The PDK used here is IHP SG13G2 with a modified .lib file: the timing, capacitance and power values were changed, while the .lef, .gds and wire RC files are unchanged. All results below are for the modified .lib, and differ from what the original PDK gives.

--- config.mk ---
export PLATFORM = ihp-sg13g2
export DESIGN_NAME = iir_result_monitor
export DESIGN_NICKNAME = d
export VERILOG_FILES = /design/src/rtl/iir_mon_pkg.sv /design/src/rtl/mon_sync_fifo.sv /design/src/rtl/iir_result_monitor.sv
export SDC_FILE = /design/constraint.sdc
export NUM_CORES = 1
export LEC_CHECK = 0
export ABC_AREA = 1
export BUFFER_PORTS_ARGS = -buffer_cell sg13g2_buf_2
export CORE_MARGIN = 25
export CORE_UTILIZATION = 54
export DETAILED_ROUTE_END_ITERATION = 10
export LIB_FILES = /design/modified/sg13g2_stdcell_typ_1p20V_25C.lib
export MAX_ROUTING_LAYER = Metal4
export PLACE_DENSITY_LB_ADDON = 0.05
export SLEW_MARGIN = 10
export SYNTH_ARGS = -nofsm -noshare
export SYNTH_HDL_FRONTEND = slang
export SYNTH_HIERARCHICAL = 1
export SYNTH_SLANG_ARGS = --single-unit
--- constraint.sdc ---
create_clock -name CLK -period 4 [get_ports CLK]
set_clock_uncertainty 0.1 [all_clocks]
set_input_delay 0.4 -clock CLK [delete_from_list [all_inputs] [get_ports CLK]]
set_output_delay 0.4 -clock CLK [all_outputs]
set_load 0.1 [all_outputs]
--- src/rtl/iir_mon_pkg.sv ---
// iir_mon_pkg: shared state encoding, default sizes and saturating increment for the IIR result monitor.
package iir_mon_pkg;
   typedef enum logic [1:0] {S_IDLE, S_RUN, S_DONE} state_t;
   localparam int NB_DEF = 12;
   localparam int DEPTH_DEF = 8;
   function automatic logic [31:0] sat_inc(input logic [31:0] v, input logic [31:0] max);
      return (v == max) ? v : v + 32'd1;
   endfunction
endpackage

--- src/rtl/mon_sync_fifo.sv ---
// mon_sync_fifo: synchronous FIFO with registered full/empty, extra pointer bit for wrap tracking.
module mon_sync_fifo
   import iir_mon_pkg::*;
#(
   parameter int NB = NB_DEF,
   parameter int DEPTH = DEPTH_DEF
) (
   input  logic          clk,
   input  logic          rst,
   input  logic          push,
   input  logic          pop,
   input  logic [NB-1:0] din,
   output logic [NB-1:0] dout,
   output logic          full,
   output logic          empty,
   output logic          drop
);
   localparam int AW = $clog2(DEPTH);
   logic [NB-1:0] mem [DEPTH];
   logic [AW:0] wr, rd, wr_nxt, rd_nxt;
   logic do_push, do_pop;
   // A push into a full FIFO still lands when the same cycle frees an entry.
   assign do_pop = pop & ~empty;
   assign do_push = push & (~full | do_pop);
   assign drop = push & full & ~do_pop;
   assign wr_nxt = wr + (AW+1)'(do_push);
   assign rd_nxt = rd + (AW+1)'(do_pop);
   assign dout = mem[rd[AW-1:0]];
   always_ff @(posedge clk) begin
      if (rst) begin
         wr <= '0;
         rd <= '0;
         empty <= 1'b1;
         full <= 1'b0;
      end else begin
         wr <= wr_nxt;
         rd <= rd_nxt;
         empty <= wr_nxt == rd_nxt;
         full <= (wr_nxt[AW] != rd_nxt[AW]) && (wr_nxt[AW-1:0] == rd_nxt[AW-1:0]);
      end
   end
   always_ff @(posedge clk)
      if (do_push) mem[wr[AW-1:0]] <= din;
endmodule

--- src/rtl/iir_result_monitor.sv ---
// iir_result_monitor: buffers filter and golden streams, compares pairs in order, counts and flags completion.
// Define MON_TOLERANCE_EN to accept differences of +/-1 LSB.
module iir_result_monitor
   import iir_mon_pkg::*;
#(
   parameter int NB = NB_DEF,
   parameter int DEPTH = DEPTH_DEF,
   parameter int N_SAMPLES = 256,
   parameter int CW = 16
) (
   input  logic          CLK,
   input  logic          RST,
   input  logic          START,
   input  logic [NB-1:0] DIN,
   input  logic          VIN,
   input  logic [NB-1:0] EXP_DIN,
   input  logic          EXP_VIN,
   output logic          ERR,
   output logic [CW-1:0] SAMPLE_CNT,
   output logic [CW-1:0] MISMATCH_CNT,
   output logic          OVF,
   output logic          DONE
);
   localparam logic [31:0] CMAX = 32'({CW{1'b1}});
   state_t state;
   logic run, pop, mism;
   logic d_empty, e_empty, d_full, e_full, d_drop, e_drop;
   logic [NB-1:0] d_q, e_q;
   logic signed [NB:0] diff;
   logic [CW-1:0] s_nxt, m_nxt;
   assign run = state == S_RUN;
   assign pop = run & ~d_empty & ~e_empty;
   mon_sync_fifo #(.NB(NB), .DEPTH(DEPTH)) u_dut_fifo (
      .clk(CLK), .rst(RST), .push(VIN & run), .pop(pop), .din(DIN),
      .dout(d_q), .full(d_full), .empty(d_empty), .drop(d_drop));
   mon_sync_fifo #(.NB(NB), .DEPTH(DEPTH)) u_exp_fifo (
      .clk(CLK), .rst(RST), .push(EXP_VIN & run), .pop(pop), .din(EXP_DIN),
      .dout(e_q), .full(e_full), .empty(e_empty), .drop(e_drop));
   // Sign-extend by one bit so opposite-sign extremes cannot wrap to a false match.
   assign diff = $signed({d_q[NB-1], d_q}) - $signed({e_q[NB-1], e_q});
`ifdef MON_TOLERANCE_EN
   assign mism = !(diff == '0 || diff == {{NB{1'b0}}, 1'b1} || diff == '1);
`else
   assign mism = diff != '0;
`endif
   assign s_nxt = CW'(sat_inc(32'(SAMPLE_CNT), CMAX));
   assign m_nxt = CW'(sat_inc(32'(MISMATCH_CNT), CMAX));
   always_ff @(posedge CLK) begin
      if (RST) begin
         state <= S_IDLE;
         ERR <= 1'b0;
         SAMPLE_CNT <= '0;
         MISMATCH_CNT <= '0;
         OVF <= 1'b0;
         DONE <= 1'b0;
      end else begin
         ERR <= pop & mism;
         if (pop) SAMPLE_CNT <= s_nxt;
         if (pop & mism) MISMATCH_CNT <= m_nxt;
         if (d_drop | e_drop) OVF <= 1'b1;
         if (state == S_IDLE && START) state <= S_RUN;
         if (pop && s_nxt == CW'(N_SAMPLES)) begin
            state <= S_DONE;
            DONE <= 1'b1;
         end
      end
   end
endmodule

--- ihp-sg13g2_excerpts/config.mk ---
# Some lines of ihp-sg13g2/config.mk
# The design's config.mk overrides what is set with ?=.
export DONT_USE_CELLS += \
sg13g2_lgcp_1 \
sg13g2_sighold \
sg13g2_slgcp_1 \
sg13g2_dfrbp_2
export MIN_ROUTING_LAYER    ?= Metal2
export MAX_ROUTING_LAYER    ?= Metal5
--- ihp-sg13g2_excerpts/tech.lef ---
# Some lines of ihp-sg13g2/lef/sg13g2_tech.lef
LAYER Metal2
  TYPE ROUTING ;
  DIRECTION VERTICAL ;
  PITCH 0.48 ;
  WIDTH 0.20 ;
END Metal2
LAYER Metal3
  TYPE ROUTING ;
  DIRECTION HORIZONTAL ;
  PITCH 0.42 ;
  WIDTH 0.20 ;
END Metal3
LAYER Metal4
  TYPE ROUTING ;
  DIRECTION VERTICAL ;
  PITCH 0.48 ;
  WIDTH 0.20 ;
END Metal4
LAYER Metal5
  TYPE ROUTING ;
  DIRECTION HORIZONTAL ;
  PITCH 0.42 ;
  WIDTH 0.20 ;
END Metal5
# Some lines of ihp-sg13g2/lef/sg13g2_stdcell.lef
SITE CoreSite
  CLASS CORE ;
  SIZE 0.48 BY 3.78 ;
END CoreSite
--- ihp-sg13g2_excerpts/setRC.tcl ---
# Some lines of ihp-sg13g2/setRC.tcl
# kohm/um and pF/um, for estimates until the routed wires are extracted.
set_layer_rc -layer Metal2 -resistance 2.53519E-03 -capacitance 1.69121E-04
set_layer_rc -layer Metal3 -resistance 1.54329E-03 -capacitance 1.82832E-04
set_layer_rc -layer Metal4 -resistance 6.31424E-04 -capacitance 1.66454E-04
set_layer_rc -layer Metal5 -resistance 6.84051E-04 -capacitance 8.57431E-05
set_wire_rc -signal -resistance 2.07259E-03 -capacitance 1.73072E-04
set_wire_rc -clock -resistance 2.48603E-03 -capacitance 1.44812E-04
--- ihp-sg13g2_excerpts/modified/cells.lib ---
/* modified .lib (not the original values) */
/* Excerpt of the modified library that the flow read. Cells: for some kinds of gate, the type with
   the most total area after synthesis. It also covers part of the worst setup path after synthesis.
   Delay tables are given for some arcs of that path, cut to the rows and columns near its slews and
   loads. The other tables are samples, cut to their first index points. Everything else is left
   out. */
/* /design/modified/sg13g2_stdcell_typ_1p20V_25C.lib (modified) */
library (sg13g2_stdcell_typ_1p20V_25C) {
  delay_model : table_lookup;
  capacitive_load_unit (1,pf);
  leakage_power_unit : "1pW";
  time_unit : "1ns";
  voltage_unit : "1V";
  nom_voltage : 1.2;
  power_lut_template (POWER_7x7ds1) {
    variable_1 : input_transition_time;
    variable_2 : total_output_net_capacitance;
  }
  lu_table_template (TIMING_DELAY_7x7ds1) {
    variable_1 : input_net_transition;
    variable_2 : total_output_net_capacitance;
  }
  power_lut_template (passive_POWER_7x1ds1) {
    variable_1 : input_transition_time;
  }
  cell (sg13g2_a21o_1) {
    area : 12.7008;
    cell_leakage_power : 150.381;
    pin (X) {
      direction : "output";
      function : "((A1*A2)+B1)";
      timing () {
        related_pin : "A1";
        timing_sense : positive_unate;
        timing_type : combinational;
        cell_rise (TIMING_DELAY_7x7ds1) {
          index_1 ("0.0186, 0.0966");
          index_2 ("0.001, 0.0234, 0.039");
          values ( \
            "0.0953071, 0.178723, 0.230658", \
            "0.137639, 0.221202, 0.273112" \
          );
        }
      }
    }
    pin (A1) {
      direction : "input";
      capacitance : 0.0026904;
    }
    pin (A2) {
      direction : "input";
      capacitance : 0.00277927;
    }
    pin (B1) {
      direction : "input";
      capacitance : 0.00260531;
    }
  }
  cell (sg13g2_and2_1) {
    area : 9.072;
    cell_leakage_power : 207.791;
    pin (X) {
      direction : "output";
      function : "(A*B)";
      timing () {
        related_pin : "A";
        timing_sense : positive_unate;
        timing_type : combinational;
        cell_rise (TIMING_DELAY_7x7ds1) {
          index_1 ("0.0186, 0.0966, 0.174");
          index_2 ("0.001, 0.0234");
          values ( \
            "0.0722643, 0.147239", \
            "0.107351, 0.183387", \
            "0.130376, 0.207313" \
          );
        }
      }
    }
    pin (A) {
      direction : "input";
      capacitance : 0.00363586;
    }
    pin (B) {
      direction : "input";
      capacitance : 0.00362665;
    }
  }
  cell (sg13g2_buf_4) {
    area : 14.5152;
    cell_leakage_power : 502.657;
    pin (X) {
      direction : "output";
      function : "A";
    }
    pin (A) {
      direction : "input";
      capacitance : 0.00355406;
    }
  }
  cell (sg13g2_buf_8) {
    area : 23.5872;
    pin (X) {
      direction : "output";
      function : "A";
      timing () {
        related_pin : "A";
        timing_sense : positive_unate;
        timing_type : combinational;
        cell_rise (TIMING_DELAY_7x7ds1) {
          index_1 ("0.0186, 0.0966, 0.174");
          index_2 ("0.001, 0.1872");
          values ( \
            "0.0575465, 0.132572", \
            "0.0964889, 0.172726", \
            "0.121824, 0.200084" \
          );
        }
      }
    }
    pin (A) {
      direction : "input";
      capacitance : 0.00822315;
    }
  }
  cell (sg13g2_dfrbpq_1) {
    area : 48.9888;
    cell_leakage_power : 699.407;
    pin (Q) {
      direction : "output";
      function : "IQ";
      timing () {
        related_pin : "CLK";
        timing_sense : non_unate;
        timing_type : rising_edge;
        cell_rise (TIMING_DELAY_7x7ds1) {
          index_1 ("0.0186, 0.0966");
          index_2 ("0.108, 0.18, 0.3");
          values ( \
            "0.360464, 0.517814, 0.779943", \
            "0.390471, 0.547921, 0.810564" \
          );
        }
      }
    }
    pin (CLK) {
      direction : "input";
      capacitance : 0.00393295;
      internal_power () {
        rise_power (passive_POWER_7x1ds1) {
          index_1 ("0.0186, 0.0966, 0.174");
          values ( \
            "0.0138085, 0.0133256, 0.0133586" \
          );
        }
      }
    }
    pin (D) {
      direction : "input";
      capacitance : 0.00201586;
    }
    pin (RESET_B) {
      direction : "input";
      capacitance : 0.00722306;
    }
    ff (IQ,IQN) {
      clear : "RESET_B'";
      clocked_on : "CLK";
      next_state : "D";
    }
  }
  cell (sg13g2_inv_1) {
    area : 5.4432;
    cell_leakage_power : 58.593;
    pin (Y) {
      direction : "output";
      function : "!(A)";
      timing () {
        related_pin : "A";
        timing_sense : negative_unate;
        timing_type : combinational;
        cell_rise (TIMING_DELAY_7x7ds1) {
          index_1 ("0.0186, 0.0966");
          index_2 ("0.001, 0.0234, 0.039");
          values ( \
            "0.0164518, 0.0679175, 0.10251", \
            "0.0318667, 0.101903, 0.137874" \
          );
        }
      }
    }
    pin (A) {
      direction : "input";
      capacitance : 0.00412913;
    }
  }
  cell (sg13g2_mux2_1) {
    area : 18.144;
    cell_leakage_power : 273.436;
    pin (X) {
      direction : "output";
      function : "(!S*A0)+(S*A1)";
      timing () {
        related_pin : "A0";
        timing_sense : positive_unate;
        timing_type : combinational;
        cell_rise (TIMING_DELAY_7x7ds1) {
          index_1 ("0.0186, 0.0966");
          index_2 ("0.001, 0.0234, 0.039");
          values ( \
            "0.0614324, 0.116346, 0.150862", \
            "0.0890472, 0.144219, 0.178811" \
          );
        }
      }
    }
    pin (A0) {
      direction : "input";
      capacitance : 0.00367033;
    }
    pin (A1) {
      direction : "input";
      capacitance : 0.00380769;
    }
    pin (S) {
      direction : "input";
      capacitance : 0.00666641;
    }
  }
  cell (sg13g2_nand2_1) {
    area : 7.2576;
    cell_leakage_power : 122.681;
    pin (Y) {
      direction : "output";
      function : "!(A*B)";
      internal_power () {
        related_pin : "B";
        rise_power (POWER_7x7ds1) {
          index_1 ("0.0186, 0.0966, 0.174");
          index_2 ("0.001, 0.0234");
          values ( \
            "0.00195651, 0.00210449", \
            "0.0018035, 0.00196796", \
            "0.00192019, 0.0019061" \
          );
        }
      }
    }
    pin (A) {
      direction : "input";
      capacitance : 0.00303023;
    }
    pin (B) {
      direction : "input";
      capacitance : 0.00312703;
    }
  }
  cell (sg13g2_nand2b_2) {
    area : 14.5152;
    pin (Y) {
      direction : "output";
      function : "!(!A_N*B)";
      timing () {
        related_pin : "B";
        timing_sense : negative_unate;
        timing_type : combinational;
        cell_fall (TIMING_DELAY_7x7ds1) {
          index_1 ("0.0186, 0.0966");
          index_2 ("0.001, 0.0468");
          values ( \
            "0.0266716, 0.125223", \
            "0.0470919, 0.165265" \
          );
        }
      }
    }
    pin (A_N) {
      direction : "input";
      capacitance : 0.00230966;
    }
    pin (B) {
      direction : "input";
      capacitance : 0.00589644;
    }
  }
  cell (sg13g2_nor2_1) {
    area : 7.2576;
    cell_leakage_power : 77.1189;
    pin (Y) {
      direction : "output";
      function : "!(A+B)";
    }
    pin (A) {
      direction : "input";
      capacitance : 0.00428736;
    }
    pin (B) {
      direction : "input";
      capacitance : 0.00411587;
    }
  }
  cell (sg13g2_nor2b_1) {
    area : 9.072;
    pin (Y) {
      direction : "output";
      function : "!(A+!B_N)";
      timing () {
        related_pin : "B_N";
        timing_sense : positive_unate;
        timing_type : combinational;
        cell_fall (TIMING_DELAY_7x7ds1) {
          index_1 ("0.0186, 0.0966");
          index_2 ("0.001, 0.0234");
          values ( \
            "0.063643, 0.121953", \
            "0.0997097, 0.159295" \
          );
        }
      }
    }
    pin (A) {
      direction : "input";
      capacitance : 0.00412211;
    }
    pin (B_N) {
      direction : "input";
      capacitance : 0.00319496;
    }
  }
  cell (sg13g2_o21ai_1) {
    area : 9.072;
    cell_leakage_power : 126.64;
    pin (Y) {
      direction : "output";
      function : "!((A1+A2)*B1)";
      timing () {
        related_pin : "A1";
        timing_sense : negative_unate;
        timing_type : combinational;
        cell_rise (TIMING_DELAY_7x7ds1) {
          index_1 ("0.0186, 0.0966, 0.174");
          index_2 ("0.001, 0.0234");
          values ( \
            "0.0802098, 0.268352", \
            "0.114418, 0.307238", \
            "0.136661, 0.340518" \
          );
        }
      }
      internal_power () {
        related_pin : "B1";
        rise_power (POWER_7x7ds1) {
          index_1 ("0.0186, 0.0966");
          index_2 ("0.001, 0.0234, 0.039");
          values ( \
            "0.00207137, 0.00269951, 0.00269018", \
            "0.00188378, 0.00241082, 0.00245849" \
          );
        }
      }
    }
    pin (A1) {
      direction : "input";
      capacitance : 0.00387728;
    }
    pin (A2) {
      direction : "input";
      capacitance : 0.00384169;
    }
    pin (B1) {
      direction : "input";
      capacitance : 0.00369107;
    }
  }
  cell (sg13g2_or2_1) {
    area : 9.072;
    cell_leakage_power : 136.725;
    pin (X) {
      direction : "output";
      function : "(A+B)";
      timing () {
        related_pin : "A";
        timing_sense : positive_unate;
        timing_type : combinational;
        cell_rise (TIMING_DELAY_7x7ds1) {
          index_1 ("0.0186, 0.0966");
          index_2 ("0.001, 0.0234");
          values ( \
            "0.059185, 0.128458", \
            "0.0982069, 0.168029" \
          );
        }
      }
    }
    pin (A) {
      direction : "input";
      capacitance : 0.00348094;
    }
    pin (B) {
      direction : "input";
      capacitance : 0.00323894;
    }
  }
  cell (sg13g2_tiehi) {
    area : 7.2576;
    cell_leakage_power : 50.5175;
    pin (L_HI) {
      direction : "output";
      function : "1";
    }
  }
  cell (sg13g2_xnor2_1) {
    area : 14.5152;
    cell_leakage_power : 225.93;
    pin (Y) {
      direction : "output";
      function : "!(A^B)";
      timing () {
        related_pin : "A";
        timing_sense : non_unate;
        timing_type : combinational;
        cell_rise (TIMING_DELAY_7x7ds1) {
          index_1 ("0.0186, 0.0966, 0.174");
          index_2 ("0.001, 0.0234, 0.039");
          values ( \
            "0.0663632, 0.227426, 0.337143", \
            "0.0999641, 0.266671, 0.376832", \
            "0.120838, 0.300568, 0.41168" \
          );
        }
      }
    }
    pin (A) {
      direction : "input";
      capacitance : 0.00579044;
    }
    pin (B) {
      direction : "input";
      capacitance : 0.00524096;
    }
  }
}
# results with the modified .lib
# [Word-level counts from Yosys, hierarchy flattened]
# Memories as Yosys holds them, arrays and structs flattened. A register that Yosys moved wholly into a read port is not among the register bits.
# Index checks and enable logic that the tools add are counted.
[word_totals] reg_bits=57 latchBits=0 ramBits=192 rom_bits=0 output_inout_bits=35 word_cells=75 n_memories=2
[op_classes] add_sub_neg=7 n_mul=0 n_div=0 n_lt_le_gt_ge=0 n_eq_ne=10 n_shift=0 muxes=9 bitwise=23 n_reduce_logical=9
[memory_table] name="u_dut_fifo.mem" words=8 width=12 read_ports=1 rd_clocked_by_memory_dff=1 wr=1 line_no="mon_sync_fifo.sv:19" rtl="logic [NB-1:0] mem [DEPTH];"
[memory_table] name="u_exp_fifo.mem" words=8 width=12 read_ports=1 rd_clocked_by_memory_dff=1 wr=1 line_no="mon_sync_fifo.sv:19"
[op_table] operator="$add 16x1->16 const B" count=2
[op_table] operator="$eq 16x16->1 const B" count=2
[op_table] operator="$add 4x1->4" count=4
[op_table] operator="$eq 16x9->1 const B" count=1
[op_table] operator="$mux 16" count=1
[op_table] operator="$and 1x1->1" count=13
[op_table] operator="$reduce_bool 13->1" count=1
[op_table] operator="$sub 12x12->13" count=1
[op_table] operator="$eq 4x4->1" count=2
[op_table] operator="$not 1->1" count=7
[op_table] operator="$eq 3x3->1" count=2
[op_table] operator="$mux 3" count=2
[op_table] operator="$logic_and 1x1->1" count=4
[op_table] operator="$mux 1" count=4
[op_table] operator="$mux 2" count=2
[op_table] operator="$or 1x1->1" count=3
[op_table] operator="$eq 2x1->1 const B" count=1
[op_table] operator="$logic_not 2->1" count=1
[op_table] operator="$ne 1x1->1" count=2
[op_table] operator="$reduce_and 2->1" count=1
[op_table] operator="$reduce_bool 2->1" count=1
[op_table] operator="$reduce_or 2->1" count=1

# [Depth between registers and ports, before layout]
[logic_depth] depth_word=9 depth_mapped=30 ltp_nobuf=27

# [Hierarchy]
# Netlist, hierarchy kept.
[modules_own_cells] module="mon_sync_fifo" instances=2 cells_per_inst=592 area_per_inst_um2=9420.4
[modules_own_cells] module="iir_result_monitor" instances=1 cells_per_inst=406 area_per_inst_um2=4866.2

# [Least setup slack after synthesis]
# No wires, ideal clock.
[synth_timing] path_type="flip-flop to flip-flop" from="reg MISMATCH_CNT[0]" to="reg MISMATCH_CNT[12]" t_arrival_ns=2.111 path_slack_ns=1.695 path_stages_with_launch=17 cell_sequence="dfrbpq_1 nand2_2 nor2_2 nand2_2 nor2_2 nand3_1 nor2_2 nand4_1 nor2_2 nand3_1 nor2_2 nand2_2 nand3_1 buf_8 buf_16 nand2b_2 nor2b_1"
[synth_via] elab_chain_len=3
[synth_lines] item="from (decl)" line_no="iir_result_monitor.sv:20" rtl="output logic [CW-1:0] MISMATCH_CNT,"
[synth_lines] item="from (signal assigned)" line_no="iir_result_monitor.sv:59" rtl="if (pop & mism) MISMATCH_CNT <= m_nxt;"
[synth_lines] item="branches (longest 3 deep; another with $add 16x1->16)"
# Parallel ways; which one is timed is not known.
# A chain may end at the register's enable or synchronous reset.

# [Cells and area after synthesis, for the excerpt's cell types]
[synth_cells_by_type] lib_cell="dfrbpq_1" count=249 area_um2=12198.2
[synth_cells_by_type] lib_cell="o21ai_1" count=318 area_um2=2884.9
[synth_cells_by_type] lib_cell="nand2_1" count=335 area_um2=2431.3
[synth_cells_by_type] lib_cell="inv_1" count=157 area_um2=854.6
[synth_cells_by_type] lib_cell="nor2_1" count=63 area_um2=457.2
[synth_cells_by_type] lib_cell="mux2_1" count=25 area_um2=453.6
[synth_cells_by_type] lib_cell="buf_4" count=22 area_um2=319.3
[synth_cells_by_type] lib_cell="xnor2_1" count=15 area_um2=217.7
[synth_cells_by_type] lib_cell="nor2b_1" count=16 area_um2=145.2
[synth_cells_by_type] lib_cell="buf_8" count=3 area_um2=70.8
[synth_cells_by_type] lib_cell="a21o_1" count=4 area_um2=50.8
[synth_cells_by_type] lib_cell="tiehi" count=3 area_um2=21.8
[synth_cells_by_type] lib_cell="and2_1" count=2 area_um2=18.1
[synth_cells_by_type] lib_cell="nand2b_2" count=1 area_um2=14.5
[synth_cells_by_type] lib_cell="or2_1" count=1 area_um2=9.1
[synth_cells_by_type] lib_cell="types not in the excerpt (13)" count=376 area_um2=3559.9
[synth_cells_by_type] lib_cell="total" count=1590 area_um2=23707.0

# [Slew, load and delay along the worst setup path after synthesis]
# No wires, ideal clock.
[synth_launch] path_type="flip-flop to flip-flop" launch_clock_arrival_ns=0.0000
[synth_path_arcs] lib_cell="dfrbpq_1" pins="CLK->Q" edges="rise->rise" input_slew_ns=0.0000 fanout=4 load_pF=0.1134 cell_delay_ns=0.3652 t_out_ns=0.3652
[synth_path_arcs] lib_cell="nand2_2" pins="A->Y" edges="rise->fall" input_slew_ns=0.3667 fanout=3 load_pF=0.0159 cell_delay_ns=0.1378 t_out_ns=0.5030
[synth_path_arcs] lib_cell="nor2_2" pins="B->Y" edges="fall->rise" input_slew_ns=0.1086 fanout=2 load_pF=0.0112 cell_delay_ns=0.0991 t_out_ns=0.6021
[synth_path_arcs] lib_cell="nand2_2" pins="A->Y" edges="rise->fall" input_slew_ns=0.0841 fanout=2 load_pF=0.0129 cell_delay_ns=0.0737 t_out_ns=0.6758
[synth_path_arcs] lib_cell="nor2_2" pins="B->Y" edges="fall->rise" input_slew_ns=0.0885 fanout=3 load_pF=0.0114 cell_delay_ns=0.0936 t_out_ns=0.7695
[synth_path_arcs] lib_cell="nand3_1" pins="A->Y" edges="rise->fall" input_slew_ns=0.0811 fanout=3 load_pF=0.0159 cell_delay_ns=0.1564 t_out_ns=0.9258
[synth_path_arcs] lib_cell="nor2_2" pins="B->Y" edges="fall->rise" input_slew_ns=0.1881 fanout=4 load_pF=0.0144 cell_delay_ns=0.1347 t_out_ns=1.0606
[synth_path_arcs] lib_cell="nand4_1" pins="A->Y" edges="rise->fall" input_slew_ns=0.1129 fanout=3 load_pF=0.0159 cell_delay_ns=0.2068 t_out_ns=1.2674
[synth_path_arcs] lib_cell="nor2_2" pins="B->Y" edges="fall->rise" input_slew_ns=0.2378 fanout=4 load_pF=0.0144 cell_delay_ns=0.1458 t_out_ns=1.4132
[synth_path_arcs] lib_cell="nand3_1" pins="A->Y" edges="rise->fall" input_slew_ns=0.1226 fanout=2 load_pF=0.0107 cell_delay_ns=0.1372 t_out_ns=1.5504
[synth_path_arcs] lib_cell="nor2_2" pins="B->Y" edges="fall->rise" input_slew_ns=0.1507 fanout=2 load_pF=0.0092 cell_delay_ns=0.1010 t_out_ns=1.6514
[synth_path_arcs] lib_cell="nand2_2" pins="A->Y" edges="rise->fall" input_slew_ns=0.0838 fanout=7 load_pF=0.0208 cell_delay_ns=0.0932 t_out_ns=1.7446
[synth_path_arcs] lib_cell="nand3_1" pins="C->Y" edges="fall->rise" input_slew_ns=0.1090 fanout=1 load_pF=0.0084 cell_delay_ns=0.0884 t_out_ns=1.8329
[synth_path_arcs] lib_cell="buf_8" pins="A->X" edges="rise->rise" input_slew_ns=0.0672 fanout=6 load_pF=0.0327 cell_delay_ns=0.0947 t_out_ns=1.9276
[synth_path_arcs] lib_cell="buf_16" pins="A->X" edges="rise->rise" input_slew_ns=0.0327 fanout=10 load_pF=0.0597 cell_delay_ns=0.0767 t_out_ns=2.0043
[synth_path_arcs] lib_cell="nand2b_2" pins="B->Y" edges="rise->fall" input_slew_ns=0.0302 fanout=1 load_pF=0.0032 cell_delay_ns=0.0345 t_out_ns=2.0388
[synth_path_arcs] lib_cell="nor2b_1" pins="B_N->Y" edges="fall->fall" input_slew_ns=0.0318 fanout=1 load_pF=0.0020 cell_delay_ns=0.0724 t_out_ns=2.1112
[synth_path_end] t_arrival_ns=2.1112 required_time_ns=3.8061 path_slack_ns=1.6949

# results with the modified .lib
==> reports/results.tsv <==
stage	metric	value	unit
min_path	hold_path_class	flip-flop to flip-flop	
power	p_sw	1.17	mW
detailed_routing	dr.first_iter.drc_count	573	
logic_synthesis	syn_avg_cell_area	14.9	um^2
global_routing	busiest_layer	Metal2	
floorplanning	pin_count	64	
logic_synthesis	synth-simple-area-share	24.8	%
final_layout	nets	1997	
place	dp_hpwl	32.3	mm
detailed_routing	vias_per_cell	5.44	
place	place.port_buffers	63	
detailed_routing	metal2_length	21.9	mm
clock_network	cts.reportedPaths.clkPinSlew	0.03	ns
place	gp_congestion	0.612	
timing	post-route-period-util	78.1	%
timing	slew_headroom	83.4	%
timing	worstMarginPinSlew	0.416	ns
logic_synthesis	synth_cell_types	28	
logic_synthesis	synth-seq-cells	249	
logic_synthesis	synthMuxAreaShare	1.91	%
min_path	hold_end	u_exp_fifo/mem[2][2]	
logic_synthesis	synth-main-ff-cell	dfrbpq_1	
timing	min_period	3.12	ns
logic_synthesis	synth_common_cells	335 x nand2_1, 318 x o21ai_1, 249 x dfrbpq_1, 157 x inv_1, 122 x nand2b_1	
power	clock_power_share	29.1	%
clock_network	postCtsHoldBufs	0	
final_layout	antennaDiodeCount	0	
timing	setup_viol	0	
logic_synthesis	ys_seq_area_share	51.5	%
global_routing	grt_use_metal4	0	%
clock_network	cts_setup_buffers	0	
logic_synthesis	synthCells	1590	
detailed_routing	firstDrtPassIters	4	
power	p_per_area	254	mW/mm^2
timing	rsz0062_at_grt	false	
floorplanning	die_area	0.0674	mm^2
timing	drv_fanout	0	
global_routing	track_usage	11.2	%
logic_synthesis	ys_top_cells_by_area	dfrbpq_1 51%, o21ai_1 12%, nand2_1 10%, nand2b_1 4.7%, nand3_1 3.8%	
global_routing	use_metal2	19.3	%
final_layout	fillCellCount	2313	
floorplanning	tapCellCount	0	
timing	whs	0.153	ns
global_routing	grt_pass1_wl	67.4	mm
detailed_routing	ant_nets	0	
logic_synthesis	synth_area	0.0237	mm^2
final_layout	area_growth	16.6	%
final_layout	drive_gt1_share	7.83	%
logic_synthesis	synth_comb_area_leader	simple AND/OR/NAND/NOR gates	
floorplanning	rows	55	
worst_setup_path	path_max_fanout	8	
flow_run	maxCapViolCount	0	
power	p_leak	1120	nW
floorplanning	coreArea	0.0434	mm^2
global_routing	metal3_usage	13.7	%
clock_network	htree_levels	3	
timing	hold_viol	0	
floorplanning	die_h	260	um
clock_network	clock_latency	0.30	ns
clock_network	cts_resized	0	
worst_setup_path	r2r_slack	0.88	ns
worst_setup_path	crit_path_start_kind	flip-flop	
worst_setup_path	rr_endpoint	MISMATCH_CNT[8]	
clock_network	cts_buffers	41	
detailed_routing	wirelength	42.0	mm
floorplanning	die_w	260	um
global_routing	grt_pass1_vias	10813	
clock_network	cts_sinks	249	
place	post-place-ws	0.909	ns
power	p_int	5.84	mW
power	p_seq_share	64.3	%
detailed_routing	drc_errors	0	
power	irDropWorstVdd	15800	uV
status	status	finished clean	
worst_setup_path	crit_arrival	3.22	ns
timing	final.setup.tns	0	ns
detailed_routing	vias	10699	
power	p_comb_share	6.6	%
timing	max_freq	320	MHz
worst_setup_path	required	4.10	ns
min_path	min_path_cells	2	
clock_network	cts_tree	built	
timing	drv_slew	0	
clock_network	cts_root_buf	buf_8	
logic_synthesis	yosysMostFrequentCell	nand2_1	
detailed_routing	post_drt_wl_per_cell	21.3	um
global_routing	grt_overflow	0	
logic_synthesis	synth_top_cell_by_area	dfrbpq_1	
logic_synthesis	synth-xor-area-share	1.35	%
detailed_routing	wl_metal4	584	um
worst_setup_path	reg2reg_from	u_dut_fifo/rd[0]	
global_routing	grt_max_degree	9	
logic_synthesis	synth_compound_area_share	12.4	%
global_routing	antenna_found_initial	0	
worst_setup_path	path_class	flip-flop to flip-flop	
timing	setup_ws	0.876	ns
min_path	worstHoldStart	u_exp_fifo/mem[2][2]	
logic_synthesis	synth_top_area_share	51.5	%
power	switching_share	16.7	%
floorplanning	initial_core_util	54.6	%
worst_setup_path	rr_worst_depth	23	
worst_setup_path	end_kind	flip-flop	
logic_synthesis	ys_warn_count	5	
detailed_routing	routed-wl-metal3	19.5	mm
clock_network	cts_max_path_buffers	3	
-- how the worst max path moves through the flow --
stage / startpoint / endpoint / slack, ns / cells past startpoint
6_report: u_dut_fifo/rd[0] / MISMATCH_CNT[8] / 0.88 / 23
5_1_grt: u_exp_fifo/rd[2] / MISMATCH_CNT[8] / 0.48 / 23
4_1_cts: u_dut_fifo/rd[0] / MISMATCH_CNT[8] / 0.90 / 23
3_5_place_dp: u_dut_fifo/rd[0] / MISMATCH_CNT[8] / 0.91 / 23
3_3_place_gp: u_dut_fifo/rd[0] / MISMATCH_CNT[13] / 1.0 / 25
2_1_floorplan: MISMATCH_CNT[0] / MISMATCH_CNT[12] / 1.69 / 16
-- cell usage in the layout (no fill, tap or decap), drive strengths merged --
cell type	count
nor2	69
nand3	99
xor2	7
or2	1
and2	2
o21ai	318
nor3	5
nand2	373
nand4	25
mux2	25
nand3b	1
nor2b	16
tiehi	249
a21oi	1
buf	223
a21o	4
xnor2	15
dfrbpq	249
nand2b	123
inv	163
-- through the flow --
step,instance area (um^2),instances,total power [mW],util (%)
after floorplan,25500,1836,4.90,-
after global placement,25900,1925,5.00,59.8
after detailed placement,25900,1925,5.01,59.8
after CTS,27600,1968,7.04,63.7
after global routing,27600,1968,7.20,63.7
final,27600,1968,7.02,63.7
-- logic make-up after synthesis --
family / count (synthesis)
DFF: 249
buffers and inverters: 254
AOI/OAI and AO/OA: 323
muxes: 25
and+or+nand+nor: 714
xor gates and xnor gates: 22
other: 3
-- registers in the layout, summed over array words and instances (netlist names), 2 cells and up --
name and flops:
MISMATCH_CNT 16, SAMPLE_CNT 16, state 2, u_dut_fifo/mem 96, u_dut_fifo/rd 4, u_dut_fifo/wr 4, u_exp_fifo/mem 96, u_exp_fifo/rd 4
u_exp_fifo/wr 4
-- worst max-delay path, cell delays in order (launching register included) --
cell	delay [ns]
dfrbpq_1	0.20
buf_1	0.17
buf_1	0.20
buf_1	0.23
o21ai_1	0.12
o21ai_1	0.14
mux2_1	0.12
nand2b_1	0.07
nand2_1	0.07
nor2_1	0.11
nand2_1	0.07
nand2_1	0.04
nand2_1	0.06
nand2_1	0.06
nand2_1	0.06
nand2_1	0.05
nand3_1	0.10
nand2b_1	0.06
nand3_1	0.07
nand2_1	0.10
nand3_1	0.37
buf_1	0.27
nand2b_1	0.08
nor2b_1	0.11
-- per-layer routing --
metal,up-vias,share of wire (%)
Metal5,-,0
Metal4,0,1.4
Metal3,142,47
Metal2,4742,52
Metal1,5815,-
-- cell type report --
cell class	count	area (um^2)	share of cell area [%]
Sequential cell	249	12200	44.1
Multi-Input combinational cell	1084	9610	34.8
Tie cell	249	1810	6.54
Clock buffer	41	1660	6.02
Timing Repair Buffer	182	1440	5.19
Inverter	161	898	3.25
Clock inverter	2	23.6	0.0854
-- power groups by stage --
stage                     clock [mW]  combinational (mW)  sequential (mW)
final                           2.04               0.464             4.51
after CTS                       2.06               0.462             4.51
after global routing            2.15               0.526             4.52
after detailed placement           0               0.459             4.55
after global placement             0               0.450             4.55
after floorplan                    0               0.362             4.54
No activity file was read; power rests on OpenSTA's default activity.
